===== src/rtl/mem_pkg.sv =====
// Shared definitions for the banked-RAM requester: FSM encoding, bank map,
// rw polarity and CPU-side request/response records.
package mem_pkg;

  localparam int BANK_LSB  = 24;
  localparam int NUM_BANKS = 8;

  localparam logic RW_READ  = 1'b0;
  localparam logic RW_WRITE = 1'b1;

  typedef logic [2:0] state_t;
  localparam state_t ST_IDLE   = 3'd0;
  localparam state_t ST_SETUP  = 3'd1;
  localparam state_t ST_ACCESS = 3'd2;
  localparam state_t ST_HOLD   = 3'd3;
  localparam state_t ST_RESP   = 3'd4;

  typedef struct packed {
    logic        we;
    logic [31:0] addr;
    logic [31:0] wdata;
  } mem_req_t;

  typedef struct packed {
    logic [31:0] rdata;
    logic        err;
  } mem_rsp_t;

endpackage


===== src/rtl/access_timer.sv =====
// Loadable 4-bit down-counter; done flags the last cycle of a loaded interval.
module access_timer (
  input  logic       clk,
  input  logic       rst_n,
  input  logic       load_i,
  input  logic [3:0] load_val_i,
  input  logic       en_i,
  output logic       done_o
);

  logic [3:0] count_q, count_d;

  always_comb begin
    count_d = count_q;
    if (load_i) begin
      count_d = load_val_i;
    end else if (en_i && (count_q != 4'd0)) begin
      count_d = count_q - 4'd1;
    end
  end

  always_ff @(posedge clk or negedge rst_n) begin
    if (!rst_n) begin
      count_q <= 4'd0;
    end else begin
      count_q <= count_d;
    end
  end

  assign done_o = (count_q == 4'd1);

endmodule


===== src/rtl/mem_requester.sv =====
// Turns one CPU load/store at a time into a SETUP / ACCESS / HOLD sequence
// on the banked RAM, then presents the response until the CPU takes it.
module mem_requester #(
  parameter int ADDR_W      = 32,
  parameter int DATA_W      = 32,
  parameter int WAIT_CYCLES = 2,
  parameter int NUM_BANKS   = mem_pkg::NUM_BANKS,
  parameter int BANK_LSB    = mem_pkg::BANK_LSB
) (
  input  logic              clk,
  input  logic              rst_n,
  input  logic              req_valid,
  output logic              req_ready,
  input  logic              req_we,
  input  logic [ADDR_W-1:0] req_addr,
  input  logic [DATA_W-1:0] req_wdata,
  output logic              rsp_valid,
  input  logic              rsp_ready,
  output logic [DATA_W-1:0] rsp_rdata,
  output logic              rsp_err,
  output logic [ADDR_W-1:0] mem_address,
  output logic [DATA_W-1:0] mem_dataIn,
  output logic              mem_rw,
  input  logic [DATA_W-1:0] mem_out,
  output logic [15:0]       txn_count
);

  import mem_pkg::state_t;
  import mem_pkg::ST_IDLE;
  import mem_pkg::ST_SETUP;
  import mem_pkg::ST_ACCESS;
  import mem_pkg::ST_HOLD;
  import mem_pkg::ST_RESP;
  import mem_pkg::RW_READ;
  import mem_pkg::RW_WRITE;

  localparam int BANK_W = ADDR_W - BANK_LSB;

  state_t            state_q, state_d;
  logic              we_q, we_d;
  logic [ADDR_W-1:0] addr_q, addr_d;
  logic [DATA_W-1:0] wdata_q, wdata_d;
  logic [DATA_W-1:0] rdata_q, rdata_d;
  logic              err_q, err_d;
  logic              rsp_valid_q, rsp_valid_d;
  logic              rw_q, rw_d;
  logic [15:0]       txn_count_q, txn_count_d;
  logic [BANK_W-1:0] bank_field;
  logic              bank_ok;
  logic              timer_done;

  assign bank_field = req_addr[ADDR_W-1:BANK_LSB];
  assign bank_ok    = (bank_field < BANK_W'(NUM_BANKS));

  access_timer u_access_timer (
    .clk       (clk),
    .rst_n     (rst_n),
    .load_i    (state_q == ST_SETUP),
    .load_val_i(4'(WAIT_CYCLES)),
    .en_i      (state_q == ST_ACCESS),
    .done_o    (timer_done)
  );

  // Out-of-range banks skip the RAM and leave address/data untouched.
  // rsp_valid comes up one cycle after entering RESP on that path.
  always_comb begin
    state_d     = state_q;
    we_d        = we_q;
    addr_d      = addr_q;
    wdata_d     = wdata_q;
    rdata_d     = rdata_q;
    err_d       = err_q;
    rsp_valid_d = rsp_valid_q;
    txn_count_d = txn_count_q;
    case (state_q)
      ST_IDLE: begin
        if (req_valid) begin
          we_d    = req_we;
          rdata_d = '0;
          err_d   = !bank_ok;
          if (bank_ok) begin
            addr_d  = req_addr;
            wdata_d = req_wdata;
            state_d = ST_SETUP;
          end else begin
            state_d = ST_RESP;
          end
        end
      end
      ST_SETUP:  state_d = ST_ACCESS;
      ST_ACCESS: begin
        if (timer_done) begin
          state_d = ST_HOLD;
          if (we_q == RW_READ) begin
            rdata_d = mem_out;
          end
        end
      end
      ST_HOLD: begin
        state_d     = ST_RESP;
        rsp_valid_d = 1'b1;
      end
      ST_RESP: begin
        if (!rsp_valid_q) begin
          rsp_valid_d = 1'b1;
        end else if (rsp_ready) begin
          rsp_valid_d = 1'b0;
          txn_count_d = txn_count_q + 16'd1;
          state_d     = ST_IDLE;
        end
      end
      default: state_d = ST_IDLE;
    endcase
    rw_d = (state_d == ST_ACCESS) && (we_q == RW_WRITE);
  end

  always_ff @(posedge clk or negedge rst_n) begin
    if (!rst_n) begin
      state_q     <= ST_IDLE;
      we_q        <= 1'b0;
      addr_q      <= '0;
      wdata_q     <= '0;
      rdata_q     <= '0;
      err_q       <= 1'b0;
      rsp_valid_q <= 1'b0;
      rw_q        <= 1'b0;
      txn_count_q <= 16'd0;
    end else begin
      state_q     <= state_d;
      we_q        <= we_d;
      addr_q      <= addr_d;
      wdata_q     <= wdata_d;
      rdata_q     <= rdata_d;
      err_q       <= err_d;
      rsp_valid_q <= rsp_valid_d;
      rw_q        <= rw_d;
      txn_count_q <= txn_count_d;
    end
  end

  assign req_ready   = (state_q == ST_IDLE);
  assign rsp_valid   = rsp_valid_q;
  assign rsp_rdata   = rdata_q;
  assign rsp_err     = err_q;
  assign mem_address = addr_q;
  assign mem_dataIn  = wdata_q;
  assign mem_rw      = rw_q;
  assign txn_count   = txn_count_q;

endmodule

===== config.mk =====
export PLATFORM = ihp-sg13g2
export DESIGN_NAME = mem_requester
export DESIGN_NICKNAME = d
export VERILOG_FILES = /design/src/rtl/mem_pkg.sv /design/src/rtl/access_timer.sv /design/src/rtl/mem_requester.sv
export SDC_FILE = /design/constraint.sdc
export NUM_CORES = 1
export LEC_CHECK = 0
export BUFFER_PORTS_ARGS = -buffer_cell sg13g2_buf_2
export CAP_MARGIN = 10
export CORE_UTILIZATION = 49
export DETAILED_ROUTE_END_ITERATION = 8
export GPL_TIMING_DRIVEN = 0
export PLACE_DENSITY = 0.91
export REMOVE_ABC_BUFFERS = 1
export SYNTH_ARGS = -nofsm -noshare
export SYNTH_HDL_FRONTEND = slang
export SYNTH_HIERARCHICAL = 1
export SYNTH_SLANG_ARGS = --single-unit
export TNS_END_PERCENT = 30

===== constraint.sdc =====
create_clock -name clk -period 1.3 [get_ports clk]
set_input_delay 0.26 -clock clk [delete_from_list [all_inputs] [get_ports clk]]
set_output_delay 0.26 -clock clk [all_outputs]
set_load 0.01 [all_outputs]

==> results of run 1 <==
-- power breakdown --
group	total (W)	internal [W]	switching (W)
clock network	0.00293	0.00183	0.00110
registers	0.00634	0.00604	0.000295
logic	0.00152	0.000821	0.000694
-- synth_stat cells (all sizes together) --
library cell	instances	area share (%)
dfrbpq	123	66
nand2	73	5.8
mux2	61	12
o21ai	38	3.8
buf	18	2.4
xnor2	14	2.2
nor2b	10	1.0
nand3	9	0.90
and2	7	0.70
inv	5	0.30
nor2	5	0.40
and4	4	0.64
nand2b	4	0.46
nand4	4	0.48
or2	4	0.40
a21o	2	0.28
a21oi	2	0.20
a22oi	2	0.24
xor2	2	0.32
a221oi	1	0.16
and3	1	0.14
nand3b	1	0.14
nor3	1	0.18
nor4	1	0.24
tiehi	1	0.080
tielo	1	0.080
-- placed cells by master (no fill, tap or decap), drive strengths merged, types with 3 or more instances in the layout --
cell | synthesis | final
and2 | 7 | 7
and4 | 4 | 4
buf | 18 | 316
dfrbpq | 123 | 123
dlygate4sd3 | 0 | 22
inv | 5 | 10
mux2 | 61 | 61
nand2 | 73 | 73
nand2b | 4 | 4
nand3 | 9 | 9
nand4 | 4 | 4
nor2 | 5 | 5
nor2b | 10 | 10
o21ai | 38 | 38
or2 | 4 | 4
tielo | 1 | 3
xnor2 | 14 | 14
-- per-layer routing --
layer / vias up / routed length (µm) / track usage (%)
Metal1: 2083 / - / -
Metal2: 1944 / 12300 / 24.27
Metal3: 104 / 8541 / 13.13
Metal4: 0 / 588 / 0
Metal5: - / 0 / 0
-- path summary, 6_finish.rpt --
kind                                  from              end  slack, ns
min                            mem_out[10]    rsp_rdata[10]       0.02
max reg2reg                     state_q[2]   mem_dataIn[16]       0.06
max in group asynchronous            rst_n  mem_address[15]       0.49
min reg2reg                mem_address[31]  mem_address[31]       0.28
min in group asynchronous            rst_n   mem_dataIn[28]       0.26
max                             state_q[2]   mem_dataIn[16]       0.06
-- stage by stage --
stage	setup slack, ns	hold WS (ns)	TNS, ns	power (W)	cells
final	0.05617	0.01545	0	0.01078	721
after global routing	-0.03216	0.0003321	-0.1879	0.01120	721
after CTS	0.02257	0.001392	0	0.01075	699
after detailed placement	-0.4082	0.2662	-18.66	0.007815	645
after global placement	-1.140	0.2651	-157.19	0.007694	594
after floorplan	-0.6950	0.2627	-48.64	0.006952	378
-- logic make-up (layout without fill, tap and decap cells) --
group	count (synthesis)	count (layout)	share of synthesized area [%]
AO/OA/AOI/OAI	45	45	4.666
XOR/XNOR	16	16	2.553
buffers and inverters	23	348	2.692
flip-flops	123	123	66.24
multiplexers	61	61	12.17
other	2	4	0.1596
AND/OR/NAND/NOR	124	124	11.53
-- tightest hold or removal path, stage by stage --
cell and delay, ns:
buf_2 0.06, nand2_1 0.03, o21ai_1 0.04
-- state kept, by name, indices dropped and copies added, names as in the netlist, 3 cells and up --
name and flops:
txn_count 16, mem_address 32, mem_dataIn 32, u_access_timer/count_q 4
state_q 3, rsp_rdata 32
-- repair_timing --
action,4_1_cts,5_1_grt
setup buffers,1,0
setup endpoints to repair,77,53
pin swaps,1,1
gates resized for setup,26,10
hold endpoints to repair,0,22
hold buffers,0,22
gates cloned,0,0
-- layout make-up --
class                      count  area [µm²]
inverter                       5       27.22
tie                            4       29.03
fill                         756        5382
timing repair buffer         289        2801
sequential                   123        6033
clock inverter                 5       27.22
multi-input combinational    246        2816
clock buffer                  49       856.4
==> flow_metrics.py, run 1 <==
metrics = {
    "run_status": {
        "status": "finished, violations left",
        "violations": "fanout limit",
    },
    "clock_network": {
        "cts_made_buffers": 49,
        "clk_path_buf_depth": 3,
        "clock-sinks": 123,
        "path_clk_slew_ns": 0.04,
        "cts-root-buf": "buf_4",
        "cts_tree": "built",
        "htreeDepth": 5,
        "insertion_delay_ns": 0.41,
    },
    "hold_path": {
        "worstHoldPathCells": 3,
        "min_path_type": "in -> reg",
    },
    "timing": {
        "rsz0062_at_grt": "yes",
        "fin_crit_ns": 1.244,
        "drv_slew": 0,
        "finClkSkew_ns": 0.006500,
        "hold_violations": 0,
        "relSlewSlack_pct": 90.37,
        "drv_fanout": 1,
        "fmax_mhz": 804.0,
        "period_share_pct": 95.68,
        "setup_violations": 0,
        "worst_pin_slew_ns": 0.2414,
    },
    "final_layout": {
        "fin_util_pct": 70.06,
        "n_antenna_cell": 0,
        "drive_gt1_share_pct": 41.05,
        "area_growth_pct": 38.39,
        "fin_nets": 819,
        "stdcell_area_um2": 12590,
    },
    "setup_path": {
        "crit_family": "simple AND/OR/NAND/NOR gates",
        "cp_num_cells": 7,
        "ff2ff_path_depth": 7,
        "crit_required_ns": 1.59,
        "worstPathArrival_ns": 1.54,
        "critPathLaunchType": "flop",
        "max_stage_delay_ns": 0.21,
        "slowest_stage": "dfrbpq_2",
        "cp_num_buf_inv": 3,
        "crit_top_cell": "or2_1",
        "crit_path_max_fanout": 8,
        "crit_type": "reg -> reg",
        "cp_cell_sequence": "or2_1 > or2_1 > nor2b_2 > buf_8 > buf_2 > buf_4 > mux2_1",
        "end_kind": "flop",
    },
    "floorplan": {
        "die-area_um2": 29330,
        "start_util_pct": 50.62,
        "placeableCoreArea_um2": 17970,
        "ioPinCount": 217,
        "rows": 35,
        "die_h_um": 171.3,
        "num_tap_cells": 0,
        "die_w_um": 171.3,
    },
    "synth": {
        "syn_area_um2": 9097,
        "yosysUniqueCellTypes": 30,
        "synth_cells": 394,
        "ys_warn_count": 4,
        "syn_area_per_cell_um2": 23.09,
        "ys_seq_area_share_pct": 66.24,
        "synth_seq_cells": 123,
    },
    "detailed_routing": {
        "antenna_left": 0,
        "firstDrtPassIters": 4,
        "drtIter0Drc": 180,
        "vias_per_cell": 5.730,
        "wl_per_cell_um": 29.72,
        "wl_mm": 21.43,
        "drc": 0,
        "vias": 4131,
    },
    "placed_design": {
        "gp_congestion": 0.5695,
        "place_area_um2": 11220,
        "place_hpwl_mm": 16.05,
        "place.port_buffers": 216,
    },
    "global_route": {
        "grt_antenna_before_repair": 0,
        "grt_max_degree": 17,
        "grt_pass1_vias": 4127,
        "grt.overflow.total": 0,
        "grt_pass1_wl_mm": 29.77,
        "groute.usage.overall_pct": 9.048,
    },
    "power": {
        "peakVddDrop_mv": 6.961,
        "power_density_nw_per_um2": 856.6,
        "p_leak_nw": 445.8,
    },
    "flow_run": {
        "maxCapViolations": 0,
    },
}
No activity file was read; power rests on OpenSTA's default activity.
==> run 2: changes to the inputs <==
--- a/config.mk
+++ b/config.mk
@@ -5,15 +5,15 @@
 export SDC_FILE = /design/constraint.sdc
 export NUM_CORES = 1
 export LEC_CHECK = 0
+export ABC_AREA = 1
 export BUFFER_PORTS_ARGS = -buffer_cell sg13g2_buf_2
 export CAP_MARGIN = 10
 export CORE_UTILIZATION = 49
 export DETAILED_ROUTE_END_ITERATION = 8
 export GPL_TIMING_DRIVEN = 0
-export PLACE_DENSITY = 0.91
+export PLACE_DENSITY = 0.92
 export REMOVE_ABC_BUFFERS = 1
 export SYNTH_ARGS = -nofsm -noshare
 export SYNTH_HDL_FRONTEND = slang
-export SYNTH_HIERARCHICAL = 1
 export SYNTH_SLANG_ARGS = --single-unit
 export TNS_END_PERCENT = 30
==> run 2 against run 1 <==
The run ends with fanout limit, setup timing unresolved; area after synthesis is 1.8% lower; cell count up 7.6%; sequential power fell by 2%; routed wire length is 12% higher; total power increased by 4.8%; non-clock buffer count is 49 higher; synthesized cell count up 1.8%; maximum frequency down 16%; worst setup slack worse by 0.24 ns; sequential cell count unchanged; core utilization increased by 5.8 points; sequential share of layout area shrank 3.2 points; critical path type unchanged; critical endpoint is now txn_count[12]; highest routed layer unchanged.
==> flow_metrics.py, run 2 <==
metrics = {
    "run_status": {
        "status": "finished, violations left",
        "violations": "fanout limit, setup timing",
    },
    "placed_design": {
        "place.port_buffers": 216,
        "dp_worst_setup_slack_ns": -0.6387,
        "gp_congestion": 0.5610,
        "place_hpwl_mm": 16.32,
    },
    "synth": {
        "synth_area_leader_cell": "dfrbpq_1",
        "yosys-top-cells-count": "123 x dfrbpq_1, 59 x mux2_1, 55 x inv_1",
        "synth_ff_type": "dfrbpq_1",
        "yosysUniqueCellTypes": 24,
        "ys_warn_count": 1,
        "synth_cells": 401,
        "synth_top_area_share_pct": 67.45,
        "ys_seq_area_share_pct": 67.45,
        "synth_seq_cells": 123,
        "yosysMostFrequentCell": "dfrbpq_1",
        "syn_area_per_cell_um2": 22.28,
        "synth_area_leaders": "dfrbpq_1 67%, mux2_1 12%, nand3_1 4.1%, o21ai_1 3.8%, inv_1 3.4%",
        "syn_area_um2": 8934,
    },
    "timing": {
        "setup_tns_ns": -2.096,
        "finClkSkew_ns": 0.01905,
        "drv_slew": 0,
        "period_share_pct": 114.1,
        "setup_ws_ns": -0.1837,
        "hold_violations": 0,
        "worst_pin_slew_ns": 0.3413,
        "setup_violations": 35,
        "relSlewSlack_pct": 86.39,
        "fmax_mhz": 674.0,
        "drv_fanout": 1,
        "fin_crit_ns": 1.484,
        "rsz0062_at_grt": "yes",
    },
    "clock_network": {
        "clock-sinks": 123,
        "cts-root-buf": "buf_4",
        "clk_path_buf_depth": 3,
        "path_clk_slew_ns": 0.05,
        "cts_made_buffers": 49,
        "insertion_delay_ns": 0.43,
        "cts_tree": "built",
        "htreeDepth": 5,
    },
    "detailed_routing": {
        "firstDrtPassIters": 4,
        "drtIter0Drc": 221,
        "wl_metal2_mm": 14.01,
        "wl_mm": 24.02,
        "drc": 0,
        "wl_per_cell_um": 30.96,
        "vias": 4462,
        "vias_per_cell": 5.750,
        "dr_wl_metal3_mm": 9.167,
        "antenna_left": 0,
        "wl_metal4_um": 846,
    },
    "setup_path": {
        "crit_required_ns": 1.59,
        "crit_family": "simple AND/OR/NAND/NOR gates",
        "ff2ff_path_depth": 10,
        "crit_type": "reg -> reg",
        "r2r-start": "state_q[2]",
        "crit_top_cell": "nand3_1",
        "r2r_end": "txn_count[12]",
        "cp_num_buf_inv": 1,
        "worstPathArrival_ns": 1.78,
        "max_stage_delay_ns": 0.22,
        "slowest_stage": "dfrbpq_2",
        "crit_path_max_fanout": 5,
        "end_kind": "flop",
        "ff2ff_setup_slack_ns": -0.18,
        "cp_cell_sequence": "nand3_1 > nor3_2 > buf_8 > nand3_1 > nor2b_2 > nand3_1 > nor2_2 > nand3_1 > nor2_2 > xnor2_1",
        "critPathLaunchType": "flop",
    },
    "floorplan": {
        "die_h_um": 170.0,
        "die-area_um2": 28910,
        "die_w_um": 170.0,
        "placeableCoreArea_um2": 17780,
        "start_util_pct": 50.24,
        "ioPinCount": 217,
        "rows": 35,
        "num_tap_cells": 0,
    },
    "hold_path": {
        "worstHoldPathCells": 3,
        "min_path_type": "in -> reg",
        "hold_path.startpoint": "mem_out[17]",
        "hold_end": "rsp_rdata[17]",
    },
    "global_route": {
        "grt_pass1_vias": 4405,
        "grt_antenna_before_repair": 0,
        "groute.usage.overall_pct": 10.35,
        "grt.overflow.total": 0,
        "grt_pass1_wl_mm": 33.21,
        "grt_max_degree": 17,
    },
    "power": {
        "p_clk_share_pct": 26.4,
        "power_switching_w": 0.002266,
        "power_density_nw_per_um2": 837.6,
        "pwr-share-comb_pct": 18.6,
        "p_leak_nw": 405.8,
        "peakVddDrop_mv": 11.98,
        "p_int_w": 0.009035,
        "seqPwrFrac_pct": 55.1,
        "p_sw_share_pct": 20.05,
    },
    "final_layout": {
        "seq_area_um2": 6037,
        "mostFrequentLayoutCell": "buf_2",
        "n_antenna_cell": 0,
        "area_growth_pct": 51.02,
        "multi_input_area_um2": 2535,
        "layout_common_cells": "221 x buf_2, 117 x dfrbpq_1, 66 x buf_1",
        "fin_nets": 874,
        "fin_util_pct": 75.88,
        "fill_cells": 657,
        "drive_gt1_share_pct": 41.75,
    },
    "flow_run": {
        "maxCapViolations": 0,
    },
}
-- run 2: power groups by stage --
stage | Combinational, W | Sequential, W | Clock [W]
finish | 0.00210 | 0.00622 | 0.00298
global route | 0.00223 | 0.00627 | 0.00320
CTS | 0.00187 | 0.00622 | 0.00298
detailed placement | 0.00139 | 0.00626 | 0
global placement | 0.00129 | 0.00625 | 0
floorplan | 0.000491 | 0.00633 | 0
-- run 2: how the worst max path moves through the flow --
stage / to / cells after the start / slack, ns / from
final: txn_count[12] / 10 / -0.18 / state_q[2]
after global routing: txn_count[12] / 10 / -0.32 / state_q[2]
after CTS: txn_count[11] / 11 / -0.14 / state_q[0]
after detailed placement: rsp_rdata[26] / 11 / -0.64 / state_q[1]
after global placement: rsp_err / 6 / -1.79 / req_addr[28]
after floorplan: rsp_err / 6 / -1.13 / state_q[0]
-- run 2: kinds of logic (layout without fill, tap and decap cells) --
| group | after synthesis | after routing | synth area share, % |
|---|---|---|---|
| compound gates | 48 | 48 | 4.935 |
| mux | 59 | 59 | 11.98 |
| xor+xnor | 12 | 12 | 1.950 |
| simple gates | 85 | 85 | 8.712 |
| buf+inv | 74 | 449 | 4.976 |
| flops | 123 | 123 | 67.45 |
-- run 2: per-layer routing --
metal | global-route usage [%] | part of all wire (%)
Metal2 | 27.96 | 58
Metal3 | 14.81 | 38
Metal4 | 0.1261 | 3.5
Metal5 | 0 | 0
-- run 2: final cells by class --
cell class | instances | area share [%]
Clock buffer | 49 | 6.347
Clock inverter | 5 | 0.2017
Inverter | 57 | 2.528
Multi-Input combinational cell | 204 | 18.79
Sequential cell | 123 | 44.74
Timing Repair Buffer | 338 | 27.39
-- run 2: stage by stage --
| stage | hold slack, ns | instance area [µm²] | instances | total power [W] |
|---|---|---|---|---|
| 2_1_floorplan | 0.2541 | 8811 | 384 | 0.006819 |
| 3_3_place_gp | 0.2656 | 10770 | 600 | 0.007540 |
| 3_5_place_dp | 0.2712 | 11120 | 648 | 0.007653 |
| 4_1_cts | 0.0006070 | 12950 | 748 | 0.01107 |
| 5_1_grt | -0.004366 | 13490 | 776 | 0.01170 |
| 6_report | 0.01229 | 13490 | 776 | 0.01130 |
-- run 2: worst register-to-register path, delay by kind of cell (launching register included) --
kind	cells	stage delay (ns)
XOR/XNOR	1	0.10
AND/OR/NAND/NOR	8	0.92
flip-flops	1	0.22
buffers and inverters	1	0.11
-- run 2: timing repair --
action                                  in CTS  in global routing
setup buffers                               41                 23
endpoints found under the hold margin        6                 19
hold buffers                                 6                 19
gates resized for setup                     78                 24
pin swaps                                   15                 19
endpoints found under the setup margin     107                 86
